$ cat src/rtl/n_demux.sv
// n_demux: steers one valid/ready byte stream to one of N one-entry output lanes
//
// Ports
//   clk           rising-edge clock
//   reset_n       synchronous active-low reset
//   io_in_valid   producer offers io_in_data / io_in_sel
//   io_in_ready   block accepts this cycle (combinational)
//   io_in_data    payload byte
//   io_in_sel     destination lane index; values >= N are dropped and counted
//   io_Dvect_out  lane k data at [k*W +: W] (registered)
//   io_out_valid  bit k: lane k holds a byte
//   io_out_ready  bit k: consumer k takes lane k this cycle
//   io_err_cnt    saturating count of dropped bad-select transfers
module n_demux #(
    parameter int N    = 5,
    parameter int W    = 8,
    parameter int SELW = 3
) (
    input  logic            clk,
    input  logic            reset_n,
    input  logic            io_in_valid,
    output logic            io_in_ready,
    input  logic [W-1:0]    io_in_data,
    input  logic [SELW-1:0] io_in_sel,
    output logic [N*W-1:0]  io_Dvect_out,
    output logic [N-1:0]    io_out_valid,
    input  logic [N-1:0]    io_out_ready,
    output logic [7:0]      io_err_cnt
);
    localparam logic [SELW:0] N_L = N;

    logic [N*W-1:0] r_data;
    logic [N-1:0]   r_valid;
    logic [7:0]     r_err;
    logic [N-1:0]   w_free;
    logic           w_sel_ok;
    logic           w_acc;

    // A lane can take a new byte when empty or when its current byte leaves this cycle
    assign w_free      = ~r_valid | io_out_ready;
    assign w_sel_ok    = {1'b0, io_in_sel} < N_L;
    // Bad selects are always accepted so they can be sunk and counted
    assign io_in_ready = reset_n & (w_sel_ok ? w_free[io_in_sel] : 1'b1);
    assign w_acc       = io_in_valid & io_in_ready;

    for (genvar k = 0; k < N; k++) begin : g_lane
        localparam logic [SELW-1:0] K = k;
        always_ff @(posedge clk) begin
            if (!reset_n) begin
                r_data[k*W +: W] <= '0;
                r_valid[k]       <= 1'b0;
            end else if (w_acc && io_in_sel == K) begin
                r_data[k*W +: W] <= io_in_data;
                r_valid[k]       <= 1'b1;
            end else if (io_out_ready[k]) begin
                r_valid[k]       <= 1'b0;
            end
        end
    end

    always_ff @(posedge clk) begin
        if (!reset_n)
            r_err <= '0;
        else if (w_acc && !w_sel_ok && r_err != 8'hFF)
            r_err <= r_err + 8'd1;
    end

    assign io_Dvect_out = r_data;
    assign io_out_valid = r_valid;
    assign io_err_cnt   = r_err;
endmodule

$ cat config.mk
export PLATFORM = ihp-sg13g2
export DESIGN_NAME = n_demux
export DESIGN_NICKNAME = d
export VERILOG_FILES = /design/src/rtl/n_demux.sv
export SDC_FILE = /design/constraint.sdc
export NUM_CORES = 1
export LEC_CHECK = 0
export BUFFER_PORTS_ARGS = -buffer_cell sg13g2_buf_2
export CORE_UTILIZATION = 45
export CTS_CLUSTER_SIZE = 6
export DETAILED_ROUTE_END_ITERATION = 6
export GPL_TIMING_DRIVEN = 0
export MAX_ROUTING_LAYER = Metal4
export PLACE_DENSITY = 0.71
export SETUP_SLACK_MARGIN = 0.1
export SLEW_MARGIN = 20
export SYNTH_ARGS = -nofsm -noshare
export SYNTH_HDL_FRONTEND = slang
export SYNTH_SLANG_ARGS = --single-unit
$ cat constraint.sdc
create_clock -name clk -period 1.6 [get_ports clk]
set_input_delay 0.16 -clock clk [delete_from_list [all_inputs] [get_ports clk]]
set_output_delay 0.16 -clock clk [all_outputs]
set_load 0.1 [all_outputs]
After elaboration in Yosys (flattened, before gate mapping)
Cells that the tools add are included.
- flip-flop bits (word level): 53
- bits of input ports: 19
- output and inout port bits: 54
- logic and storage cells: 50
- add/subtract/negate cells: 1
- order comparisons: 2
- equality and inequality tests: 5
- multiplexer cells: 13
- bitwise gates (word level): 4
- reduce and logical (&&, ||, !) cells: 14
- operators by type and width (kind ; number):
    2-to-1 mux 1 bit ; 12
    nonzero test 2 bit ; 5
    adder 8 x 1 -> 8 bit (second input constant) ; 1
    inequality test 8 bit (second input constant) ; 1
    logical AND 1 bit ; 7
    equality test 3 x 2 -> 1 bit (second input constant) ; 2
    inverter 5 bit ; 1
    bitwise OR 5 bit ; 1
    less-than comparator 3 x 4 -> 1 bit (second input constant) ; 1
    binary-select mux 1 bit (select 3 bit) ; 1
    equality test 3 x 1 -> 1 bit (second input constant) ; 1
    equality test 3 bit (second input constant) ; 1
    logical NOT 3 bit ; 1
    less-than comparator 3 bit (second input constant) ; 1
    AND 1 bit ; 2
    logical NOT 1 bit ; 1

Logic depth before layout (Yosys ltp)
Gate-level depths: netlist (run 1).
- word-level depth: 9
- mapped depth: 7
- mapped depth without buffers: 4

Least setup slack after synthesis (run 1)
OpenSTA, ideal clock, no wires.
- path kind: reg-to-output
- start point: register r_valid[1] (netlist: io_out_valid[1])
- end point: output port io_in_ready
- data arrival time: 1.746 ns
- path slack: -0.306 ns
- stages on the path, launching flop included: 5
- buffers on the path: 0
- path through: dfrbpq_1 nor2b_1 mux4_1 nor2b_1 nor3_1
- word-level cells in the longest chain between the ends: 6
- ends and longest elaborated chain (item ; RTL line ; source):
    start: declaration ; 33 ; logic [N-1:0] r_valid;
    start signal: indexed assignment ; 51 ; r_valid[k] <= 1'b0;
    start signal: indexed assignment ; 54 ; r_valid[k] <= 1'b1;
    start signal: indexed assignment ; 56 ; r_valid[k] <= 1'b0;
    inverter 5 bit ; 40 ; assign w_free = ~r_valid | io_out_ready;
    bitwise OR 5 bit ; 40 ;
    binary-select mux 1 bit (select 3 bit) ; 43 ; assign io_in_ready = reset_n & (w_sel_ok ? w_free[io_in_sel] : 1'b1);
    2-to-1 mux 1 bit (not written as such) ; 43 ;
    2-to-1 mux 1 bit ; 43 ;
    AND 1 bit ; 43 ;
    end: declaration ; 22 ; output logic io_in_ready,
Every way passes these cells. The select of a mux whose other input is x is not followed.

Worst setup path after layout (run 1)
- start point: input port reset_n
- end point: register r_data[21] (netlist: io_Dvect_out[21])
- word-level cells in the longest chain between the ends: 3
- ends and longest elaborated chain (item ; RTL line ; source):
    start: declaration ; 20 ; input logic reset_n,
    AND 1 bit ; 43 ;
    AND 1 bit ; 44 ; assign w_acc = io_in_valid & io_in_ready;
    logical AND 1 bit ; 52 ; end else if (w_acc && io_in_sel == K) begin
    end signal: indexed assignment ; 53 ; r_data[k*W +: W] <= io_in_data;
    end: declaration ; 32 ; logic [N*W-1:0] r_data;
Parallel ways exist; a longest one is shown, timed or not.
A chain may end at the register's enable or synchronous reset.

==> impl_metrics.yaml, run 1 <==
final_layout:
  stdcell_count: 399
  syn2layout_area_growth_pct: 27.2
  layout-drive-gt1-share_pct: 23.6
  nNetsFinal: 417
  final_common_cell: "buf_2"
  fill_cells: 552
  fin_area_mm2: 0.00578
  mostFrequentLayoutCells: "72 x buf_2, 53 x dfrbpq_1, 53 x tiehi, 44 x nand2_1, 42 x a21oi_1"
  multiInputGateArea_mm2: 0.00167
  regArea_mm2: 0.00260
  final_core_util_pct: 58.9
  n_antenna_cell: 0
logic_synthesis:
  synthCells: 255
  yosysWarnings: 1
  synth_cell_type_count: 27
  netlist_area_mm2: 0.00455
  syn_area_per_cell_um2: 17.8
  synth_top_area_cell: "dfrbpq_1"
  synthTopCellsByArea: "dfrbpq_1 57%, a21oi_1 8.4%, nand2b_1 8.2%"
  synth_seq_cells: 53
  synth_seq_area_share_pct: 57.1
  synth_top_cell_area_share_pct: 57.1
die:
  die_x_um: 136
  ios: 73
  coreArea_mm2: 0.00981
  num_rows: 26
  n_tap_cell: 0
  die_height_um: 136
  start_util_pct: 46.3
  dieArea_mm2: 0.0184
cts:
  cts_tree: "built"
  postCtsHoldBufs: 0
  insertion_delay_ps: 230
  cts.path.max_buffers: 2
  clock-sinks: 53
  cts-root-buf: "buf_4"
  clk_pin_slew_ps: 50
  cts_max_level: 3
  postCtsResizedCells: 0
  cts_setup_buffers: 0
  cts_inserted_buffers: 9
place:
  dp.final_hpwl_um: 7470
  dpl_cell_area_mm2: 0.00564
  gp_congestion: 0.614
  dp.cells: 387
  dp_slack_ps: -6.76
  port_buffers: 69
global_route:
  grt_pass1_vias: 2185
  grt_overflow_total: 0
  grt_usage_pct: 10.2
  grt_start_max_net_pins: 9
  antenna_found_initial: 0
  grt_first_pass_wirelength_um: 14400
sta:
  setup_ws_ps: 219
  relSlewSlack_pct: 82.3
  slew_violations: 0
  post-route-period-util_pct: 86.3
  max_freq_mhz: 724
  tns_ps: 0
  hold_viol: 0
  min_period_ps: 1380
  fin_skew_ps: 3.90
  setup_violations: 0
  drv_fanout: 0
  tightestPinTransition_ps: 444
  rsz0062_at_grt: "no"
  timing.hold.ws_ps: 78.2
worst_setup_path:
  required_ps: 1700
  crit_path_max_fanout: 8
  crit_type: "input port to flop"
  startpoint_type: "input port"
  crit_arrival_ps: 1480
  end_kind: "flop"
pwr:
  power_density_mw_per_mm2: 429
  p_int_mw: 2.07
  combPwrFrac_pct: 7.1
  p_clk_share_pct: 20.0
  p_sw_mw: 0.416
  swShare_pct: 16.8
  power.leakage_nw: 273
  ir_worst_vdd_mv: 5.27
  power_mw: 2.48
  p_seq_share_pct: 72.9
min_path:
  worstHoldPathType: "input port to flop"
route:
  wl_metal2_um: 4990
  vias: 2044
  route.detailed.drc: 0
  wire_per_inst_um: 23.6
  dr_wl_metal4_um: 133
  viasPerCell: 5.12
  dr_wl_metal3_um: 4300
  routed_wl_um: 9420
  first_pass_iters: 4
  drt_iter0_markers: 114
  ant_nets: 0
status:
  status: "finished, final reports clean"
job:
  drv_cap: 0
[logic make-up after synthesis]
family                    synth area share [%]
buffers and inverters                     6.15
and+or+nand+nor                           23.6
other                                    0.160
AOI/OAI and AO/OA                         10.7
DFF                                       57.1
xor gates and xnor gates                 0.319
muxes                                     2.04
[routing by layer]
layer | global-route usage (%) | share of wire [%] | vias up
Metal5 | - | 0 | -
Metal4 | 0 | 1.4 | 0
Metal3 | 11.5 | 46 | 19
Metal2 | 18.6 | 53 | 903
Metal1 | - | - | 1122
[power groups by stage]
stage | logic (mW) | registers, mW | clock network [mW]
floorplan | 0.0682 | 1.89 | 0
global placement | 0.170 | 1.84 | 0
detailed placement | 0.175 | 1.84 | 0
CTS | 0.175 | 1.81 | 0.516
global route | 0.190 | 1.81 | 0.560
finish | 0.176 | 1.81 | 0.497
[critical path, cell delays in order]
cell and delay, ps:
buf_8 50, buf_1 160, nand3b_1 110, buf_2 120, nor4_2 360, buf_8 180
buf_1 160, nand2_1 90, a21oi_1 80
[synthesized netlist by cell type, drive strengths merged]
cell and n:
nor4 7, nor2b 6, a21o 2, nand2 44, and3 2, inv 11, o21ai 7, nand3 4
tiehi 1, nor3 2, xnor2 1, a21oi 42, mux4 1, and4 2, mux2 3, a221oi 1
buf 15, nor2 6, and2 2, dfrbpq 53, nand4 1, nand2b 41, nand3b 1
[sequential cells by signal, summed over array words and instances, names as in the netlist]
| name | cells |
|---|---|
| io_Dvect_out | 40 |
| io_err_cnt | 8 |
| io_out_valid | 5 |
[cell type report]
type | instances | share of cell area (%)
timing repair buffer | 80 | 12.2
tie | 53 | 6.65
clock buffer | 9 | 2.26
sequential | 53 | 44.9
clock inverter | 3 | 0.282
multi-input combinational | 175 | 28.9
buffer | 15 | 3.80
inverter | 11 | 1.04
[path summary, 6_finish.rpt]
path	slack (ps)	to	depth (start not counted)	startpoint
max	220	io_Dvect_out[21]$_SDFFE_PN0P_	9	reset_n
min	80	io_err_cnt[6]$_SDFFE_PN0P_	2	reset_n
max reg2reg	280	io_Dvect_out[21]$_SDFFE_PN0P_	6	io_out_valid[2]$_SDFFE_PN0P_
min reg2reg	310	io_Dvect_out[9]$_SDFFE_PN0P_	2	io_Dvect_out[9]$_SDFFE_PN0P_
No activity file was read; power rests on OpenSTA's default activity.
==> run 2: changes to the inputs <==
- MAX_ROUTING_LAYER: Metal4 -> not set
- PLACE_DENSITY: 0.71 -> 0.76
- SETUP_SLACK_MARGIN: 0.1 -> 0.05
==> impl_metrics.yaml, run 2 (same netlist as run 1, synthesis figures left out) <==
sta:
  tns_ps: 0
  tightestPinTransition_ps: 438
  drv_fanout: 0
  setup_ws_ps: 220
  post-route-period-util_pct: 86.2
  fin_skew_ps: 4.01
  relSlewSlack_pct: 82.5
  timing.hold.ws_ps: 74.2
  slew_violations: 0
  rsz0062_at_grt: "no"
  min_period_ps: 1380
  setup_violations: 0
  hold_viol: 0
  max_freq_mhz: 725
cts:
  cts_setup_buffers: 0
  cts_inserted_buffers: 9
  clk_pin_slew_ps: 50
  cts.path.max_buffers: 2
  clock-sinks: 53
  cts_max_level: 3
  cts_tree: "built"
  cts-root-buf: "buf_4"
  postCtsHoldBufs: 0
  insertion_delay_ps: 230
  postCtsResizedCells: 0
die:
  n_tap_cell: 0
  ios: 73
  die_x_um: 136
  coreArea_mm2: 0.00981
  dieArea_mm2: 0.0184
  die_height_um: 136
  start_util_pct: 46.3
  num_rows: 26
worst_setup_path:
  cp.depth: 5
  startpoint_type: "flop"
  required_ps: 1440
  cp_num_buf_inv: 1
  crit_path_frequent_cell: "nor2b_1"
  cp_cell_sequence: "nor2b_1, mux4_1, nor2b_1, nor3_2, buf_2"
  crit_type: "flop to primary output"
  rrSetupSlack_ps: 290
  r2r_start: "io_out_valid[2]$_SDFFE_PN0P_"
  crit_path_max_fanout: 3
  cpPeakStageDelay_ps: 220
  critical_path.top_delay_family: "simple AND/OR/NAND/NOR gates"
  reg2reg_depth: 6
  crit_slowest_cell: "mux4_1"
  crit_arrival_ps: 1220
  r2r_end: "io_Dvect_out[16]$_SDFFE_PN0P_"
  end_kind: "primary output"
route:
  drt_iter0_markers: 117
  wire_per_inst_um: 24.8
  viasPerCell: 5.19
  vias: 2070
  dr_wl_metal3_um: 4380
  routed_wl_um: 9910
  route.detailed.drc: 0
  dr_wl_metal4_um: 179
  routed.top_layer: "Metal4"
  ant_nets: 0
  first_pass_iters: 4
  wl_metal2_um: 5350
global_route:
  grt_usage_pct: 7.69
  grt_overflow_total: 0
  grt_start_max_net_pins: 9
  antenna_found_initial: 0
  grt_pass1_vias: 2216
  grt_first_pass_wirelength_um: 15200
pwr:
  p_sw_mw: 0.419
  combPwrFrac_pct: 7.2
  power.leakage_nw: 275
  swShare_pct: 16.9
  ir_worst_vdd_mv: 5.84
  power_density_mw_per_mm2: 430
  power_mw: 2.49
  p_seq_share_pct: 72.8
  p_int_mw: 2.07
  p_clk_share_pct: 20.0
final_layout:
  nNetsFinal: 417
  fin_area_mm2: 0.00578
  syn2layout_area_growth_pct: 27.2
  fill_cells: 547
  stdcell_count: 399
  final_common_cell: "buf_2"
  n_antenna_cell: 0
  mostFrequentLayoutCells: "72 x buf_2, 53 x dfrbpq_1, 53 x tiehi, 44 x nand2_1, 42 x a21oi_1"
  final_core_util_pct: 58.9
  largest_reg_flops: 40
  layout-drive-gt1-share_pct: 23.6
place:
  dpl_cell_area_mm2: 0.00564
  dp.final_hpwl_um: 7790
  dp_slack_ps: -5.49
  dp.cells: 387
  port_buffers: 69
  gp_congestion: 0.521
status:
  status: "finished, final reports clean"
min_path:
  hold_end: "io_out_valid[3]$_SDFFE_PN0P_"
  hold_depth: 3
  worstHoldPathType: "input port to flop"
  hold_start: "reset_n"
job:
  drv_cap: 0
==> run 2: cell counts in the layout (fill, tap and decap cells not counted) <==
No cell type changed its count.
==> run 2: worst max path at each step <==
| stage | end | start | slack [ps] |
|---|---|---|---|
| finish | io_in_ready | io_out_valid[3]$_SDFFE_PN0P_ | 220 |
| global route | io_Dvect_out[21]$_SDFFE_PN0P_ | reset_n | 100 |
| CTS | io_in_ready | io_out_valid[3]$_SDFFE_PN0P_ | 180 |
| detailed placement | io_Dvect_out[38]$_SDFFE_PN0P_ | reset_n | -5 |
| global placement | io_Dvect_out[30]$_SDFFE_PN0P_ | io_in_sel[2] | 370 |
| floorplan | io_in_ready | io_out_valid[1]$_SDFFE_PN0P_ | 120 |
==> run 2: cell type report <==
cell class | instances | area [um^2] | area share (%)
Buffer | 15 | 220 | 3.80
Clock buffer | 9 | 131 | 2.26
Clock inverter | 3 | 16.3 | 0.282
Inverter | 11 | 59.9 | 1.04
Multi-Input combinational cell | 175 | 1670 | 28.9
Sequential cell | 53 | 2600 | 44.9
Tie cell | 53 | 385 | 6.65
Timing Repair Buffer | 80 | 706 | 12.2
==> run 2: worst min-delay path: cells and delay by family <==
| kind | cells | cell delay, ps |
|---|---|---|
| AO/OA/AOI/OAI | 1 | 40 |
| buffers and inverters | 2 | 80 |
==> run 2: layer usage <==
layer	vias to the layer above	global-route usage, %
Metal1	1122	-
Metal2	927	19.7
Metal3	21	11.8
Metal4	0	0.154
Metal5	-	0
==> run 2: power groups by stage <==
stage | Clock [mW] | Sequential (mW) | Combinational (mW)
2_1_floorplan | 0 | 1.89 | 0.0682
4_1_cts | 0.514 | 1.81 | 0.177
5_1_grt | 0.565 | 1.81 | 0.192
3_5_place_dp | 0 | 1.84 | 0.176
6_report | 0.496 | 1.81 | 0.179
3_3_place_gp | 0 | 1.84 | 0.171
==> run 3: changes to the inputs <==
- HOLD_SLACK_MARGIN: not set -> 0.1
- MAX_ROUTING_LAYER: not set -> Metal4
- PLACE_DENSITY: 0.76 -> 0.71
==> impl_metrics.yaml, run 3 (same netlist as run 1, synthesis figures left out) <==
sta:
  setup_violations: 0
  rsz0062_at_grt: "no"
  tns_ps: 0
  fin_skew_ps: 5.23
  relSlewSlack_pct: 82.3
  tightestPinTransition_ps: 444
  post-route-period-util_pct: 85.4
  hold_viol: 0
  min_period_ps: 1370
  setup_ws_ps: 234
  drv_fanout: 0
  timing.hold.ws_ps: 137
  max_freq_mhz: 732
  slew_violations: 0
pwr:
  swShare_pct: 16.9
  combPwrFrac_pct: 7.1
  p_int_mw: 2.07
  p_clk_share_pct: 20.1
  p_seq_share_pct: 72.8
  power.leakage_nw: 272
  power_density_mw_per_mm2: 429
  ir_worst_vdd_mv: 5.26
  p_sw_mw: 0.419
die:
  ios: 73
  num_rows: 26
  dieArea_mm2: 0.0184
  coreArea_mm2: 0.00981
  start_util_pct: 46.3
  die_x_um: 136
  die_height_um: 136
  n_tap_cell: 0
route:
  viasPerCell: 5.12
  first_pass_iters: 4
  dr_wl_metal4_um: 161
  route.detailed.drc: 0
  ant_nets: 0
  wl_metal2_um: 4990
  routed_wl_um: 9440
  wire_per_inst_um: 23.6
  dr_wl_metal3_um: 4290
  vias: 2047
  drt_iter0_markers: 119
worst_setup_path:
  cpPeakStageDelay_ps: 360
  crit_slowest_cell: "nor4_2"
  required_ps: 1700
  crit_path_max_fanout: 8
  cp_cell_sequence: "buf_8, buf_1, nand3b_1, buf_2, nor4_2, buf_8, buf_1, nand2_1, a21oi_1"
  end_kind: "flop"
  crit_arrival_ps: 1470
  crit_type: "input port to flop"
  startpoint_type: "input port"
cts:
  cts_setup_buffers: 0
  cts_inserted_buffers: 9
  cts-root-buf: "buf_4"
  cts_tree: "built"
  postCtsResizedCells: 0
  insertion_delay_ps: 240
  postCtsHoldBufs: 1
  cts.path.max_buffers: 2
  clock-sinks: 53
  cts_max_level: 3
  clk_pin_slew_ps: 50
place:
  gp_congestion: 0.614
  dp.final_hpwl_um: 7470
  dp_slack_ps: -6.76
  dpl_cell_area_mm2: 0.00564
  dp.cells: 387
  port_buffers: 69
final_layout:
  stdcell_count: 400
  n_antenna_cell: 0
  final_common_cell: "buf_2"
  mostFrequentLayoutCells: "72 x buf_2, 53 x dfrbpq_1, 53 x tiehi, 44 x nand2_1, 42 x a21oi_1"
  fin_area_mm2: 0.00580
  syn2layout_area_growth_pct: 27.6
  nNetsFinal: 418
  largest_reg_flops: 40
  layout-drive-gt1-share_pct: 23.5
global_route:
  grt_overflow_total: 0
  grt_usage_pct: 10.2
  antenna_found_initial: 0
  grt_start_max_net_pins: 9
  grt_first_pass_wirelength_um: 14500
  grt_pass1_vias: 2193
status:
  status: "finished, final reports clean"
min_path:
  worstHoldPathType: "input port to flop"
job:
  drv_cap: 0
-- run 3: cell count changes in the layout (fill, tap and decap cells not counted), sizes merged --
cell,before,now
dlygate4sd3,0,1
-- run 3: power by group through the flow --
stage                     Clock (mW)  Sequential, mW  Combinational [mW]
after floorplan                    0            1.89              0.0682
after global placement             0            1.84               0.170
after detailed placement           0            1.84               0.175
after CTS                      0.516            1.81               0.177
after global routing           0.560            1.81               0.191
final                          0.500            1.81               0.177
-- run 3: final timing paths --
check,start,to,slack [ps],cells after the start
worst max register to register,io_out_valid[2]$_SDFFE_PN0P_,io_Dvect_out[21]$_SDFFE_PN0P_,280,6
worst min register to register,io_Dvect_out[9]$_SDFFE_PN0P_,io_Dvect_out[9]$_SDFFE_PN0P_,310,2
worst max-delay path,reset_n,io_Dvect_out[21]$_SDFFE_PN0P_,230,9
worst min-delay path,io_in_data[6],io_Dvect_out[6]$_SDFFE_PN0P_,140,3
-- run 3: critical path, delay by kind of cell --
| family | cells | cell delay, ps |
|---|---|---|
| AO/OA/AOI/OAI | 1 | 80 |
| buffers and inverters | 5 | 670 |
| AND/OR/NAND/NOR | 3 | 560 |
-- run 3: per-layer routing --
| metal | vias up | share of wire (%) | global-route usage (%) |
|---|---|---|---|
| Metal1 | 1125 | - | - |
| Metal2 | 899 | 53 | 18.6 |
| Metal3 | 23 | 45 | 11.6 |
| Metal4 | 0 | 1.7 | 0 |
| Metal5 | - | 0 | - |
-- run 3: cell type report --
type / count / area, um^2
flip-flops and latches: 53 / 2600
repair buffers: 81 / 722
clock inverters: 3 / 16.3
inverters: 11 / 59.9
fillers: 551 / 4010
plain buffers: 15 / 220
tie cells: 53 / 385
multi-input cells: 175 / 1670
clock buffers: 9 / 131
-- run 3: metrics by stage --
stage	power, mW	utilization (%)
6_report	2.49	59.1
5_1_grt	2.56	59.1
4_1_cts	2.50	59.1
3_5_place_dp	2.01	57.4
3_3_place_gp	2.01	56.6
2_1_floorplan	1.96	-
